## src/rtl/vedic_seq_mult_if.sv

```systemverilog
// Start/done multiply handshake: operands in, busy/done/product out.
// master drives the request side; slave is the multiplier.
interface vedic_seq_mult_if #(
    parameter int N = 8
);
    logic           start;
    logic [N-1:0]   A;
    logic [N-1:0]   B;
    logic           busy;
    logic           done;
    logic [2*N-1:0] P;

    modport master (output start, A, B, input busy, done, P);
    modport slave  (input start, A, B, output busy, done, P);
endinterface

```

## src/rtl/vedic_seq_mult.sv

```systemverilog
// Sequential NxN Urdhva-Tiryagbhyam multiplier: one product column per clock.
// Latency 2N-1 edges from accepted start to done; start is ignored while busy.
module vedic_seq_mult #(
    parameter int N = 8
) (
    input  logic             clk,
    input  logic             rst,
    vedic_seq_mult_if.slave  bus
);
    localparam int CLW = $clog2(2*N);
    localparam int CW  = CLW + 1;
    localparam logic [CLW-1:0] LAST_COL = CLW'(2*N-2);

    typedef enum logic [1:0] {IDLE, CALC, DONE} state_t;

    state_t         r_state;
    state_t         w_state_nxt;
    logic [N-1:0]   r_a;
    logic [N-1:0]   r_b;
    logic [CLW-1:0] r_col;
    logic [CW-2:0]  r_carry;
    logic [2*N-3:0] r_acc;
    logic [2*N-1:0] r_p;
    logic           r_busy;
    logic           r_done;

    logic [N-1:0]   w_pp;
    logic [CW-1:0]  w_colsum;
    logic [CW-2:0]  w_carry_nxt;
    logic           w_last;
    logic           w_accept;

    // Row i of the partial-product array is b shifted by i; bit col of that row
    // pairs a[i] with b[col-i], and is zero outside the valid crosswise range.
    for (genvar gi = 0; gi < N; gi++) begin : g_pp
        logic [2*N-1:0] w_row;
        assign w_row     = {{N{1'b0}}, r_b} << gi;
        assign w_pp[gi]  = r_a[gi] & w_row[r_col];
    end

    assign w_colsum    = CW'(r_carry) + CW'($countones(w_pp));
    assign w_carry_nxt = w_colsum[CW-1:1];
    assign w_last      = (r_col == LAST_COL);

    always_comb begin
        w_state_nxt = r_state;
        w_accept    = 1'b0;
        case (r_state)
            IDLE: begin
                if (bus.start) begin
                    w_accept    = 1'b1;
                    w_state_nxt = CALC;
                end
            end
            CALC: begin
                if (w_last) begin
                    w_state_nxt = DONE;
                end
            end
            DONE: begin
                if (bus.start) begin
                    w_accept    = 1'b1;
                    w_state_nxt = CALC;
                end else begin
                    w_state_nxt = IDLE;
                end
            end
            default: w_state_nxt = IDLE;
        endcase
    end

    always_ff @(posedge clk or posedge rst) begin
        if (rst) begin
            r_state <= IDLE;
            r_a     <= '0;
            r_b     <= '0;
            r_col   <= '0;
            r_carry <= '0;
            r_acc   <= '0;
            r_p     <= '0;
            r_busy  <= 1'b0;
            r_done  <= 1'b0;
        end else begin
            r_state <= w_state_nxt;
            r_busy  <= (w_state_nxt == CALC);
            r_done  <= (w_state_nxt == DONE);
            if (w_accept) begin
                r_a     <= bus.A;
                r_b     <= bus.B;
                r_col   <= '0;
                r_carry <= '0;
                r_acc   <= '0;
            end else if (r_state == CALC) begin
                r_col   <= r_col + CLW'(1);
                r_carry <= w_carry_nxt;
                // Shifting in from the top leaves column k at bit k after 2N-2 columns.
                r_acc   <= {w_colsum[0], r_acc[2*N-3:1]};
                if (w_last) begin
                    r_p <= {w_carry_nxt[0], w_colsum[0], r_acc};
                end
            end
        end
    end

    assign bus.busy = r_busy;
    assign bus.done = r_done;
    assign bus.P    = r_p;

    // The product fits in 2N bits, so the last column can carry at most one.
    a_final_carry: assert property (@(posedge clk) disable iff (rst)
        (r_state == CALC && w_last) |-> (w_colsum[CW-1:2] == '0));
endmodule

```

## src/flat_wrapper.sv

```systemverilog
// flat-port wrapper written by rule: the top's interface ports become plain ports
module vedic_seq_mult_flat 
#(
    parameter int N = 8
)
  (clk, rst, bus_start, bus_A, bus_B, bus_busy, bus_done, bus_P);
  vedic_seq_mult_if #(.N(N)) bus_i ();
  input  logic clk;
  input  logic rst;
  input wire logic [$bits(bus_i.start)-1:0] bus_start;
  input wire logic [$bits(bus_i.A)-1:0] bus_A;
  input wire logic [$bits(bus_i.B)-1:0] bus_B;
  output wire logic [$bits(bus_i.busy)-1:0] bus_busy;
  output wire logic [$bits(bus_i.done)-1:0] bus_done;
  output wire logic [$bits(bus_i.P)-1:0] bus_P;
  assign bus_i.start = bus_start;
  assign bus_i.A = bus_A;
  assign bus_i.B = bus_B;
  assign bus_busy = bus_i.busy;
  assign bus_done = bus_i.done;
  assign bus_P = bus_i.P;
  vedic_seq_mult #(.N(N)) u_core (.clk(clk), .rst(rst), .bus(bus_i));
endmodule
```

## config.mk

```make
export PLATFORM = ihp-sg13g2
export DESIGN_NAME = vedic_seq_mult_flat
export DESIGN_NICKNAME = d
export VERILOG_FILES = /design/src/rtl/vedic_seq_mult_if.sv /design/src/rtl/vedic_seq_mult.sv /design/src/flat_wrapper.sv
export SDC_FILE = /design/constraint.sdc
export NUM_CORES = 1
export LEC_CHECK = 0
export BUFFER_PORTS_ARGS = -buffer_cell sg13g2_buf_2
export CORE_MARGIN = 20
export CORE_UTILIZATION = 32
export DETAILED_ROUTE_END_ITERATION = 16
export GPL_ROUTABILITY_DRIVEN = 0
export PLACE_DENSITY_LB_ADDON = 0.3
export SLEW_MARGIN = 0
export SYNTH_ARGS = -nofsm -noshare
export SYNTH_HDL_FRONTEND = slang
export SYNTH_SLANG_ARGS = --single-unit
```

## constraint.sdc

```tcl
create_clock -name clk -period 3.36 [get_ports clk]
set_input_delay 0.336 -clock clk [delete_from_list [all_inputs] [get_ports clk]]
set_output_delay 0.336 -clock clk [all_outputs]
set_load 0.01 [all_outputs]
```

==> impl_results.md, run 1 <==
* Most common cell after layout, fill and taps aside: dfrbpq_1
* Dpl hpwl at 8010 µm
* GRT Util Overall at 0.0459
* Synth-to-Final Area Change at 6.43%
* Gate power share at 0.407
* CP Cell Sequence: buf_1 -> mux4_1 -> nand4_1 -> a221oi_1 -> or3_1 -> a21o_1 -> nand4_1 -> nor3_2 -> mux2_2 -> a22oi_1 -> or3_1 -> a221oi_1
* Initial Utilization at 0.329
* Root Buffer: buf_4
* Metal3 GRT Util at 0.0720
* Clock Tree Buf Depth at 2
* First-pass GRT wire length at 16,400 µm
* R2R setup slack at 0.63 ns
* WL per Instance at 27.0 µm
* Fin Setup TNS at 0 ns
* Critical R2R Capture: u_core.r_carry[2]$_DFFE_PP0P_
* Max-slew violations at 0
* Die H at 175 µm
* Power Internal at 1950 µW
* Power, Total at 2840 µW
* Critical Path AT at 2.83 ns
* Metal4 WL at 206 µm
* Pre-CTS setup slack at 0.688 ns
* Worst hold path endpoint: u_core.r_a[2]$_DFFE_PP0P_
* Final worst path period share at 0.812
* Most Crowded Layer GR: Metal2
* Inserted Clock Buffers at 9
* Metal2 Track Usage GR at 0.117
* TritonCTS clock tree: done
* # diodes at 0
* CORE AREA at 17,800 µm²
* Clock-pin slew on the worst setup and hold paths at 0.06 ns
* Maximum achievable frequency at 0.366 GHz
* Nets at 399
* Final setup viols at 0
* Starting DRT DRC Count at 189
* CP Class: reg2reg
* Most frequent cells in the layout: dfrbpq_1 (56), buf_2 (36), mux2_1 (32)
* Synth top area cells: dfrbpq_1 (47%), mux2_1 (9.9%), a22oi_1 (3.9%)
* Clock Latency Late Sink at 0.24 ns
* WL final at 10,200 µm
* Critical Path Start Type: register
* Largest net degree at the start of global routing at 9
* Pleak at 0.749 µW
* Status: finished, final reports clean
* Hold_ws at 0.259 ns
* Switching share of power at 0.312
* Worst clock skew at 0.0101 ns
* Num tapcells at 0
* Syn Area/Cell at 17.9 µm²
* Fin util at 0.350
* Cells on worst reg2reg path at 12
* Port bufs at 36
* Drc violations at 0
* Metal3 routed WL at 4460 µm
* Post-DR vias/cell at 6.70
* Final antenna-violating net count at 0
* Wire length on Metal2 at 5530 µm
* Hold Startpoint: bus_A[2]
* Synth cell types at 32
* Setup crit end kind: register
* Syn. warnings at 1
* Relative slew margins at 0.829
* Metal4 usage at 0
* Crit path time final at 2.73 ns
* Synthesized instance count at 327
* Synth Register Bits at 56
* Post-Syn Nets at 346
* Die width at 175 µm
* PwrDens at 455 nW/µm²
* RSZ-0062 raised after global routing: false
* Num ports at 37
* Clock Power Share at 0.085
* R2r startpoint: u_core.r_col[0]$_DFFE_PP0P_
* CP Buf/Inv Count at 1
* Die area at 30,800 µm²
* DR pass1 iterations at 4
* Top delay family on crit path: simple AND/OR/NAND/NOR gates
* Slowest cell on crit path: a221oi_1
* Row count at 35
* Max VDD drop at 3.73 mV
* Max-fanout violation count at 0
* Post-Syn Area at 5870 µm²
* H-tree levels at 3
* Via count at 2,531
* CTS Sinks at 56
* Net Sw Power at 887 µW
* Grt ovf at 0
* Share of cells above drive strength 1 at 0.132
* Sequential share of the synthesized area at 0.468
* CP peak stage delay at 0.35 ns
* HP Class: in2reg
* Maximum capacitance violations at 0
* Post_cts resized at 0
* Final Hold Fails at 0
* Post-synth top area share at 0.468
* Max FO, Critical Path at 8
* Hold Path Stages at 3
* Antenna violations before repair at 0
* Data required, critical path at 3.46 ns
* Worst Tran Pin Value at 0.429 ns
* Vias in the first global route at 2,560
* Reg power frac at 0.509
* Hold buffers post-CTS at 0
* Post-CTS Repair Setup Buffers at 0
* Worst setup margin at 0.631 ns
* Synth area leader: dfrbpq_1
worst max path at each step:
stage	start	to	depth (start not counted)	slack, ns
final	u_core.r_col[0]$_DFFE_PP0P_	u_core.r_carry[2]$_DFFE_PP0P_	12	0.63
after global routing	u_core.r_col[0]$_DFFE_PP0P_	u_core.r_carry[2]$_DFFE_PP0P_	14	0.44
after CTS	u_core.r_col[0]$_DFFE_PP0P_	u_core.r_carry[2]$_DFFE_PP0P_	12	0.66
after detailed placement	u_core.r_col[0]$_DFFE_PP0P_	u_core.r_carry[2]$_DFFE_PP0P_	12	0.69
after global placement	u_core.r_col[0]$_DFFE_PP0P_	u_core.r_carry[2]$_DFFE_PP0P_	14	0.79
after floorplan	u_core.r_col[0]$_DFFE_PP0P_	u_core.r_carry[2]$_DFFE_PP0P_	15	1.21
power by group through the flow:
stage	registers (µW)	logic, µW	clock network (µW)
after detailed placement	1460	1150	0
final	1440	1160	240
after floorplan	1420	998	0
after global routing	1470	1280	275
after global placement	1460	1140	0
after CTS	1450	1160	249
cell type report:
cell class                      instances  area (µm²)
Clock buffer                            9         131
Fill cell                            1166       11600
Inverter                               22         120
Multi-Input combinational cell        231        2750
Sequential cell                        56        2740
Timing Repair Buffer                   60         501
worst reg2reg max path: stages (launching register included):
cell	delay [ns]
dfrbpq_1	0.25
buf_1	0.29
mux4_1	0.25
nand4_1	0.27
a221oi_1	0.35
or3_1	0.25
a21o_1	0.14
nand4_1	0.15
nor3_2	0.13
mux2_2	0.14
a22oi_1	0.09
or3_1	0.18
a221oi_1	0.12
sequential cells by signal (all words and copies together) (netlist names):
name and flops:
u_core.r_b 8, u_core.bus.done 1, u_core.r_acc 14, u_core.r_carry 4
u_core.r_col 4, u_core.r_a 8, u_core.bus.P 16, u_core.bus.busy 1
cell usage after synthesis:
master	number
nor3_2	1
xor2_1	1
nor3_1	2
mux2_2	3
buf_2	2
a221oi_1	5
and4_2	1
xnor2_1	13
mux4_1	5
nor2b_1	13
nand3b_1	4
and3_1	3
nand3_1	12
or2_1	3
buf_8	5
a21o_1	6
nand4_1	14
or4_1	1
and2_1	12
nand2_1	27
buf_1	10
a21oi_1	12
buf_16	1
nor4_1	3
inv_1	22
mux2_1	32
dfrbpq_1	56
nor2_1	11
or3_1	4
o21ai_1	17
nand2b_1	5
a22oi_1	21
stage by stage:
step	std cells	area [µm²]
2_1_floorplan	327	5870
3_3_place_gp	369	6110
3_5_place_dp	369	6110
4_1_cts	378	6240
5_1_grt	378	6240
6_report	378	6240
metal layers:
| layer | share of wire | vias to the layer above |
|---|---|---|
| Metal1 | - | 1321 |
| Metal2 | 0.54 | 1163 |
| Metal3 | 0.44 | 47 |
| Metal4 | 0.020 | 0 |
| Metal5 | 0 | - |
logic make-up after synthesis:
kind of cell,Yosys count,share of synthesized area
compound gates,61,0.109
buf+inv,40,0.0637
mux,40,0.142
simple gates,116,0.183
xor+xnor,14,0.0346
flops,56,0.468
(Power assumes the default switching activity.)
==> inputs of run 2 (changes only) <==
==> constraint.sdc (replaced) <==
create_clock -name clk -period 2.6 [get_ports clk]
set_input_delay 0.26 -clock clk [delete_from_list [all_inputs] [get_ports clk]]
set_output_delay 0.26 -clock clk [all_outputs]
set_load 0.01 [all_outputs]
==> impl_results.md, run 2 (synthesis gave the netlist of run 1 again) <==
* R2r startpoint: u_core.r_col[3]$_DFFE_PP0P_
* CP Class: reg2reg
* Cells on worst reg2reg path at 14 (+2)
* Antenna violations before repair at 0 (unchanged)
* Grt ovf at 0 (unchanged)
* Worst hold path endpoint: u_core.r_a[2]$_DFFE_PP0P_
* Critical Path Start Type: register
* Hold Startpoint: bus_A[2]
* Synth-to-Final Area Change at 8.23%
* Max-fanout violation count at 0 (unchanged)
* Pleak at 0.748 µW (-0.17%)
* HP Class: in2reg
* Final worst path period share at 0.950 (+0.138)
* First-pass GRT wire length at 16,300 µm (-0.61%)
* Die width at 175 µm (unchanged)
* Most common cell after layout, fill and taps aside: dfrbpq_1
* Row count at 35 (unchanged)
* Starting DRT DRC Count at 127 (-33%)
* # placed instances at 373 (+1.1%)
* Status: finished, final reports clean
* Die H at 175 µm (unchanged)
* Port bufs at 36 (unchanged)
* TritonCTS clock tree: done
* Dpl hpwl at 8070 µm (+0.73%)
* Via count at 2,586 (+2.2%)
* Crit path time final at 2.47 ns (-0.259 ns)
* Final setup viols at 0 (unchanged)
* Relative slew margins at 0.833 (+0.00443)
* CTS Sinks at 56 (unchanged)
* Worst clock skew at 0.00701 ns (-0.00311 ns)
* Nets at 412 (+3.3%)
* WL per Instance at 27.1 µm (+0.25%)
* Critical Path AT at 2.57 ns (-0.26 ns)
* DR pass1 iterations at 4 (unchanged)
* Setup crit end kind: register
* Final antenna-violating net count at 0 (unchanged)
* Inserted Clock Buffers at 9 (unchanged)
* Max VDD drop at 2.84 mV (-24%)
* Most frequent cells in the layout: dfrbpq_1 (55), buf_2 (40), buf_1 (33)
* Worst Tran Pin Value at 0.418 ns (-0.0111 ns)
* Initial Utilization at 0.329 (unchanged)
* Slowest cell on crit path: a221oi_1
* Top delay family on crit path: simple AND/OR/NAND/NOR gates
* Share of cells above drive strength 1 at 0.143 (+0.0109)
* Register Area at 2750 µm² (about the same)
* CP peak stage delay at 0.33 ns (-0.02 ns)
* Most frequent CP cell: nand4_1
* Clock Latency Late Sink at 0.24 ns (about the same)
* H-tree levels at 3 (unchanged)
* Stages on the worst setup path at 14 (+2)
* Post-DR vias/cell at 6.61 (-1.2%)
* Die area at 30,800 µm² (unchanged)
* Max FO, Critical Path at 7 (-1)
* Hold buffers post-CTS at 0 (unchanged)
* Num ports at 37 (unchanged)
* R2R setup slack at 0.13 ns (-0.50 ns)
* Clock-pin slew on the worst setup and hold paths at 0.06 ns (about the same)
* PwrDens at 586 nW/µm² (+29%)
* CORE AREA at 17,800 µm² (unchanged)
* Pre-CTS setup slack at 0.0909 ns (-0.597 ns)
* Fin util at 0.356 (+0.00590)
* Largest net degree at the start of global routing at 9 (unchanged)
* Data required, critical path at 2.70 ns (-0.76 ns)
* Fin cells at 391 (+3.4%)
* Hold Path Stages at 3 (unchanged)
* Num tapcells at 0 (unchanged)
* Critical R2R Capture: u_core.r_carry[2]$_DFFE_PP0P_
* Max-slew violations at 0 (unchanged)
* Multi-input gate area at 2750 µm² (about the same)
* Drc violations at 0 (unchanged)
* WL final at 10,600 µm (+3.7%)
* CP Cell Sequence: buf_1 -> inv_1 -> nand4_1 -> a221oi_1 -> o21ai_1 -> buf_2 -> buf_1 -> nand4_1 -> nand4_1 -> nor3_2 -> mux2_2 -> a22oi_1 -> or3_1 -> a221oi_1
* Filler Cell Count at 1,141 (-2.1%)
* CP Buf/Inv Count at 4 (+3)
* Maximum capacitance violations at 0 (unchanged)
* # diodes at 0 (unchanged)
* Final Hold Fails at 0 (unchanged)
* Clock Tree Buf Depth at 2 (unchanged)
* Root Buffer: buf_4
* Maximum achievable frequency at 0.405 GHz (+10%)
* Worst setup margin at 0.130 ns (-0.501 ns)
* Vias in the first global route at 2,571 (+0.43%)
* GRT Util Overall at 0.0459 (unchanged)
* Max FFs per register at 16 (unchanged)
run 2: changes by cell type in the layout (fill, tap and decap cells not counted):
cell and change:
buf_1 +9, or3_2 +1, dfrbpq_2 +1, dfrbpq_1 -1
or3_1 -1, buf_2 +4
run 2: layout make-up:
class / count / share of cell area
inverters: 22 / 0.0189
multi-input cells: 231 / 0.433
flip-flops and latches: 56 / 0.432
clock buffers: 9 / 0.0206
repair buffers: 73 / 0.0949
run 2: where the power goes:
group / internal (µW) / switching (µW)
clock network: 128 / 189
logic: 741 / 777
registers: 1680 / 210
run 2: how the worst max path moves through the flow:
stage,slack [ns],startpoint,end
3_5_place_dp,0.09,u_core.r_col[0]$_DFFE_PP0P_,u_core.r_carry[2]$_DFFE_PP0P_
2_1_floorplan,0.45,u_core.r_col[0]$_DFFE_PP0P_,u_core.r_carry[2]$_DFFE_PP0P_
6_report,0.13,u_core.r_col[3]$_DFFE_PP0P_,u_core.r_carry[2]$_DFFE_PP0P_
5_1_grt,-0.008,u_core.r_col[1]$_DFFE_PP0P_,u_core.r_carry[2]$_DFFE_PP0P_
3_3_place_gp,0.14,u_core.r_col[0]$_DFFE_PP0P_,u_core.r_carry[2]$_DFFE_PP0P_
4_1_cts,0.07,u_core.r_col[0]$_DFFE_PP0P_,u_core.r_carry[2]$_DFFE_PP0P_
run 2: timing repair:
action                     in CTS  in global routing
setup buffers                   0                  9
gates resized for setup         0                  2
setup endpoints to repair       0                  2
run 2: per-stage QoR:
stage	power, µW	hold slack, ns	instance area [µm²]	setup TNS (ns)
after CTS	3720	0.157	6270	0
final	3720	0.175	6350	0
after floorplan	3130	0.259	5870	0
after detailed placement	3400	0.276	6140	0
after global placement	3380	0.272	6140	0
after global routing	3950	0.148	6350	-0.00757
run 2: worst register-to-register path: cells and delay by family (launching register included):
kind | cells | stage delay (ns)
AND/OR/NAND/NOR | 5 | 0.82
AO/OA/AOI/OAI | 4 | 0.67
buffers and inverters | 4 | 0.48
flip-flops | 1 | 0.23
multiplexers | 1 | 0.14
run 2: per-layer routing:
layer   share of wire  vias up  GRT usage  wire [µm]
Metal1              -     1347          -          -
Metal2           0.54     1200      0.115       5750
Metal3           0.45       39     0.0738       4710
Metal4          0.011        0          0        120
Metal5              0        -          0          0
